$ cat src/rtl/cc_puncture_if.sv
// Handshake bundle between the encoder, the puncturing stage and the interleaver.
// The slave modport is the puncturing stage; the master modport is whoever drives it.
interface cc_puncture_if;
    logic [1:0] rate;
    logic       valid_in;
    logic       sof_in;
    logic [1:0] z_in;
    logic       in_ready;
    logic       valid_out;
    logic       bit_out;

    // valid/ready: a pair moves on a rising edge where valid_in && in_ready;
    // the output side has no ready, so valid_out/bit_out must be taken every cycle.
    modport master (
        output rate, valid_in, sof_in, z_in,
        input  in_ready, valid_out, bit_out
    );

    modport slave (
        input  rate, valid_in, sof_in, z_in,
        output in_ready, valid_out, bit_out
    );
endinterface

$ cat src/rtl/cc_puncture.sv
// 802.16 OFDM puncturer: takes {Y,X} mother-code pairs, keeps the bits the rate's
// pattern selects and serialises them one per cycle through a two-bit buffer.
module cc_puncture #(
    parameter logic [1:0] RATE_RST = 2'b00
) (
    input  logic         clk,
    input  logic         reset,
    cc_puncture_if.slave bus
);

    logic [1:0] rate_q, rate_d;
    logic [2:0] idx_q, idx_d;
    logic [1:0] cnt_q, cnt_d;
    logic [1:0] buf_q, buf_d;

    logic       xfer;
    logic [1:0] eff_rate;
    logic [2:0] eff_idx;
    logic [2:0] period;
    logic [0:4] x_mask;
    logic [0:4] y_mask;
    logic       keep_x;
    logic       keep_y;

    assign bus.in_ready  = (cnt_q <= 2'd1);
    assign bus.valid_out = (cnt_q != 2'd0);
    assign bus.bit_out   = buf_q[0];

    always_comb begin
        xfer     = bus.valid_in && bus.in_ready;
        eff_rate = bus.sof_in ? bus.rate : rate_q;
        eff_idx  = bus.sof_in ? 3'd0 : idx_q;

        // Masks read left to right from pattern position 0.
        case (eff_rate)
            2'b00:   begin period = 3'd1; x_mask = 5'b10000; y_mask = 5'b10000; end
            2'b01:   begin period = 3'd2; x_mask = 5'b10000; y_mask = 5'b11000; end
            2'b10:   begin period = 3'd3; x_mask = 5'b10100; y_mask = 5'b11000; end
            default: begin period = 3'd5; x_mask = 5'b10101; y_mask = 5'b11010; end
        endcase
        keep_x = x_mask[eff_idx];
        keep_y = y_mask[eff_idx];

        rate_d = rate_q;
        idx_d  = idx_q;
        cnt_d  = cnt_q;
        buf_d  = buf_q;

        if (cnt_q != 2'd0) begin
            buf_d = {1'b0, buf_q[1]};
            cnt_d = cnt_q - 2'd1;
        end

        // in_ready implies cnt_q<=1, so the drain above has emptied the buffer.
        if (xfer) begin
            case ({keep_y, keep_x})
                2'b11:   begin buf_d = {bus.z_in[1], bus.z_in[0]}; cnt_d = 2'd2; end
                2'b01:   begin buf_d = {1'b0, bus.z_in[0]};        cnt_d = 2'd1; end
                default: begin buf_d = {1'b0, bus.z_in[1]};        cnt_d = 2'd1; end
            endcase
            idx_d = (eff_idx == period - 3'd1) ? 3'd0 : eff_idx + 3'd1;
            if (bus.sof_in) begin
                rate_d = bus.rate;
            end
        end
    end

    always_ff @(posedge clk) begin
        if (reset) begin
            rate_q <= RATE_RST;
            idx_q  <= 3'd0;
            cnt_q  <= 2'd0;
            buf_q  <= 2'd0;
        end else begin
            rate_q <= rate_d;
            idx_q  <= idx_d;
            cnt_q  <= cnt_d;
            buf_q  <= buf_d;
        end
    end

endmodule
$ cat src/flat_wrapper.sv
// flat-port wrapper written by rule: the top's interface ports become plain ports
module cc_puncture_flat 
#(
    parameter logic [1:0] RATE_RST = 2'b00
)
  (clk, reset, bus_rate, bus_valid_in, bus_sof_in, bus_z_in, bus_in_ready, bus_valid_out, bus_bit_out);
  cc_puncture_if bus_i ();
  input  logic clk;
  input  logic reset;
  input wire logic [$bits(bus_i.rate)-1:0] bus_rate;
  input wire logic [$bits(bus_i.valid_in)-1:0] bus_valid_in;
  input wire logic [$bits(bus_i.sof_in)-1:0] bus_sof_in;
  input wire logic [$bits(bus_i.z_in)-1:0] bus_z_in;
  output wire logic [$bits(bus_i.in_ready)-1:0] bus_in_ready;
  output wire logic [$bits(bus_i.valid_out)-1:0] bus_valid_out;
  output wire logic [$bits(bus_i.bit_out)-1:0] bus_bit_out;
  assign bus_i.rate = bus_rate;
  assign bus_i.valid_in = bus_valid_in;
  assign bus_i.sof_in = bus_sof_in;
  assign bus_i.z_in = bus_z_in;
  assign bus_in_ready = bus_i.in_ready;
  assign bus_valid_out = bus_i.valid_out;
  assign bus_bit_out = bus_i.bit_out;
  cc_puncture #(.RATE_RST(RATE_RST)) u_core (.clk(clk), .reset(reset), .bus(bus_i));
endmodule
$ cat config.mk
export PLATFORM = ihp-sg13g2
export DESIGN_NAME = cc_puncture_flat
export DESIGN_NICKNAME = d
export VERILOG_FILES = /design/src/rtl/cc_puncture_if.sv /design/src/rtl/cc_puncture.sv /design/src/flat_wrapper.sv
export SDC_FILE = /design/constraint.sdc
export NUM_CORES = 1
export LEC_CHECK = 0
export BUFFER_PORTS_ARGS = -buffer_cell sg13g2_buf_4
export CORE_AREA = 18 18 81 84
export CTS_CLUSTER_SIZE = 6
export DETAILED_ROUTE_END_ITERATION = 7
export DIE_AREA = 0 0 99 102
export GPL_ROUTABILITY_DRIVEN = 1
export GPL_TIMING_DRIVEN = 0
export PLACE_DENSITY = 0.45
export SYNTH_ARGS = -nofsm -noshare
export SYNTH_HDL_FRONTEND = slang
export SYNTH_SLANG_ARGS = --single-unit
$ cat constraint.sdc
create_clock -name clk -period 0.9 [get_ports clk]
set_clock_uncertainty 0.05 [all_clocks]
set_input_delay 0.09 -clock clk [delete_from_list [all_inputs] [get_ports clk]]
set_output_delay 0.09 -clock clk [all_outputs]
set_load 0.02 [all_outputs]
==> summary.txt <==
Run status
  – Status: finished, final reports clean

STA
  – RSZ-0062 raised after global routing: yes
  – Tcrit/Tclk final: 0.9957
  – Fin Setup TNS: 0 ns
  – Endpoints failing hold: 0
  – FMAX: approximately 1100 MHz
  – Slew Limit Fails: 0
  – Setup WS post-layout: 0.003875 ns
  – Worst-Margin Slew: 0.1865 ns
  – Post-route minimum period: 0.8961 ns
  – Rel. slew slack: 0.9256
  – Final setup fails: 0
  – Max-fanout violation count: 0

Placed design
  – DP Wirelength: 1.703 mm
  – Pre-CTS WS: -0.1999 ns
  – RePlAce Congestion: 0.4542
  – Port Buffer Count: 9

Cells and area
  – Share of layout cells above drive strength 1: 0.2931
  – Fillers: 274
  – Area Overhead vs Synth: 38.49%
  – Antenna diodes: 0
  – Layout Nets: 125

Clock tree
  – TritonCTS Buffers: 3
  – Bufs on Longest Clock Path: 2
  – CTS tree: built
  – Skew-Pair Late Insertion Delay: between 0.15 and 0.2 ns
  – Clk slew on worst S/H paths: 0.07 ns
  – Root Buffer Master: buf_2
  – CTS sink count: 9
  – H-tree Lvls: 1

Yosys
  – Synthesized cell area: 1150 um^2
  – Largest area contributor in the synthesized netlist: dfrbpq_1
  – Sequential area share after synthesis: 0.3833
  – Syn avg cell area: 14.38 um^2
  – Distinct cells, synth: 25
  – Most instantiated cells after synthesis: a21oi_1, dfrbpq_1, inv_1
  – Top-area cell type share of the netlist area: 0.3833
  – Most common cell in the netlist: a21oi_1
  – Synth top area cells: dfrbpq_1, a21oi_1, nand3b_1
  – Syn Inst Count: 80
  – #FFs+latches synth: 9
  – Yosys warning count: 1
  – Synth Flop Type: dfrbpq_1

Critical path
  – Launch point of the worst path: u_core.idx_q[1]
  – Crit start category: register
  – Crit. End Element: register
  – Crit path kind: reg -> reg
  – CP peak stage delay: 0.20 ns
  – Worst path cell trace: buf_8, nor2b_2, nand4_1, a221oi_1
  – Critical path required time: roughly 0.86 ns
  – WP data arrival: 0.86 ns
  – Worst r2r src: u_core.idx_q[1]
  – Worst R2R Path Depth: 4
  – Crit path max-delay cell type: dfrbpq_2
  – CP max FO: 8
  – Reg-to-Reg End: u_core.idx_q[2]
  – Buffers & Inverters on Critical Path: 1
  – Family with the most delay on the worst path: simple AND/OR/NAND/NOR gates
  – R2r setup slk: 0.004 ns

Floorplan
  – Tapcell count: 0
  – Initial Util: 0.2869
  – Row count: 17
  – Placeable core area: 4010 um^2
  – Die height: 102 um
  – Die Wd: slightly below 100 um
  – Io pins: 11
  – Die footprint: around 10000 um^2

Hold path
  – HP Class: in -> reg
  – Hold_sp: bus_rate[0]
  – Worst hold stages: 3
  – Endpoint, Worst Hold: u_core.rate_q[0]

Drt
  – DR iter-0 viols: 48
  – Wire per inst: about 20 um
  – DR WL Metal4: 7 um
  – Wire length on Metal2: roughly 1.4 mm
  – Routed via count: 628
  – Drt first pass iters: 2
  – Drt via density: 5.414
  – WL final: between 2 and 2.5 mm
  – Routed Antenna Nets: 0
  – Metal3 Routed Length: 910 um
  – # DRC: 0

Job
  – Max-Cap Viols: 0

Power and ir drop
  – Int Pwr: 0.0007379 W
  – Pleak: between 150 and 200 nW
  – Flop pwr share: 0.625
  – Switch share: 0.2081
  – P per Cell Area: about 590 nW/um^2
  – P_sw: 0.0001940 W
  – Logic pwr share: 0.195
  – Clock share of power: 0.180
  – Final Power: 0.0009321 W
  – VDD IR max: roughly 2900 uV

GRT
  – Grt total ovfl: 0
  – GRT Total Usage: 0.03692
  – Antenna violations before repair: 0
  – First-pass GRT wire length: just over 4 mm
  – Largest net degree at the start of global routing: 9
  – Vias in the first global route: 667
[cell families after synthesis]
| logic type | share of synthesized area |
|---|---|
| buffers and inverters | 0.09307 |
| AND/OR/NAND/NOR | 0.3439 |
| other | 0.006310 |
| flip-flops | 0.3833 |
| AO/OA/AOI/OAI | 0.1734 |
[how the worst max path moves through the flow]
stage / slack [ns] / endpoint / cells after the start
finish: 0.004 / u_core.idx_q[2] / 4
global route: -0.08 / u_core.idx_q[2] / 4
CTS: -0.009 / u_core.idx_q[0] / 5
detailed placement: -0.20 / u_core.idx_q[2] / 5
global placement: -0.07 / u_core.idx_q[2] / 3
floorplan: 0.07 / u_core.idx_q[2] / 3
[registers in the layout, summed over array words and instances (netlist names)]
register / count
u_core.rate_q: 2
u_core.cnt_q: 2
u_core.idx_q: 3
u_core.buf_q: 2
[metrics by stage]
step,area [um^2],hold slack [ns],std cells,util
6_report,1593,0.05307,116,0.3973
3_3_place_gp,1339,0.2193,97,0.3339
5_1_grt,1593,0.04233,116,0.3973
2_1_floorplan,1208,0.09272,88,-
3_5_place_dp,1368,0.1744,101,0.3412
4_1_cts,1491,0.05036,110,0.3719
[area by class of cell]
type	instances	area [um^2]	area share
tie	9	65.32	0.04100
buffer	2	68.95	0.04328
sequential	9	451.8	0.2836
timing repair buffer	24	297.6	0.1868
inverter	7	38.10	0.02392
clock inverter	1	5.443	0.003417
clock buffer	3	27.22	0.01708
multi-input combinational	61	638.7	0.4009
[layout by cell type, fill, tap and decap left out, drive strengths merged]
cell / count
a21o: 1
a21oi: 10
a221oi: 2
a22oi: 2
and2: 3
and3: 2
buf: 28
dfrbpq: 9
dlygate4sd3: 1
inv: 8
nand2: 6
nand2b: 4
nand3: 3
nand3b: 4
nand4: 3
nor2: 6
nor2b: 3
nor3: 3
nor4: 1
o21ai: 5
or2: 2
or4: 1
tiehi: 9
[power groups by stage]
stage          Sequential, W  Clock (W)  Combinational [W]
6_report            0.000582   0.000168           0.000182
4_1_cts             0.000579   0.000172           0.000165
5_1_grt             0.000583   0.000197           0.000201
2_1_floorplan       0.000588          0          0.0000906
3_3_place_gp        0.000590          0           0.000143
3_5_place_dp        0.000588          0           0.000147
[tightest hold or removal path, delay by kind of cell]
family,cells,cell delay (ns)
compound gates,1,0.05
buf+inv,1,0.06
simple gates,1,0.04
[layer usage]
layer / vias up / track usage / part of all wire
Metal5: - / 0 / 0
Metal4: 0 / 0 / 0.0030
Metal3: 4 / 0.05165 / 0.39
Metal2: 270 / 0.1011 / 0.61
Metal1: 354 / - / -
[repair_timing]
item | 4_1_cts | 5_1_grt
gates cloned | 0 | 0
setup buffers | 4 | 6
endpoints found under the setup margin | 7 | 5
pin swaps | 2 | 10
hold endpoints to repair | 1 | 0
gates resized for setup | 11 | 10
hold buffers | 1 | 0
Note: power is estimated with default switching activity, not from simulation.
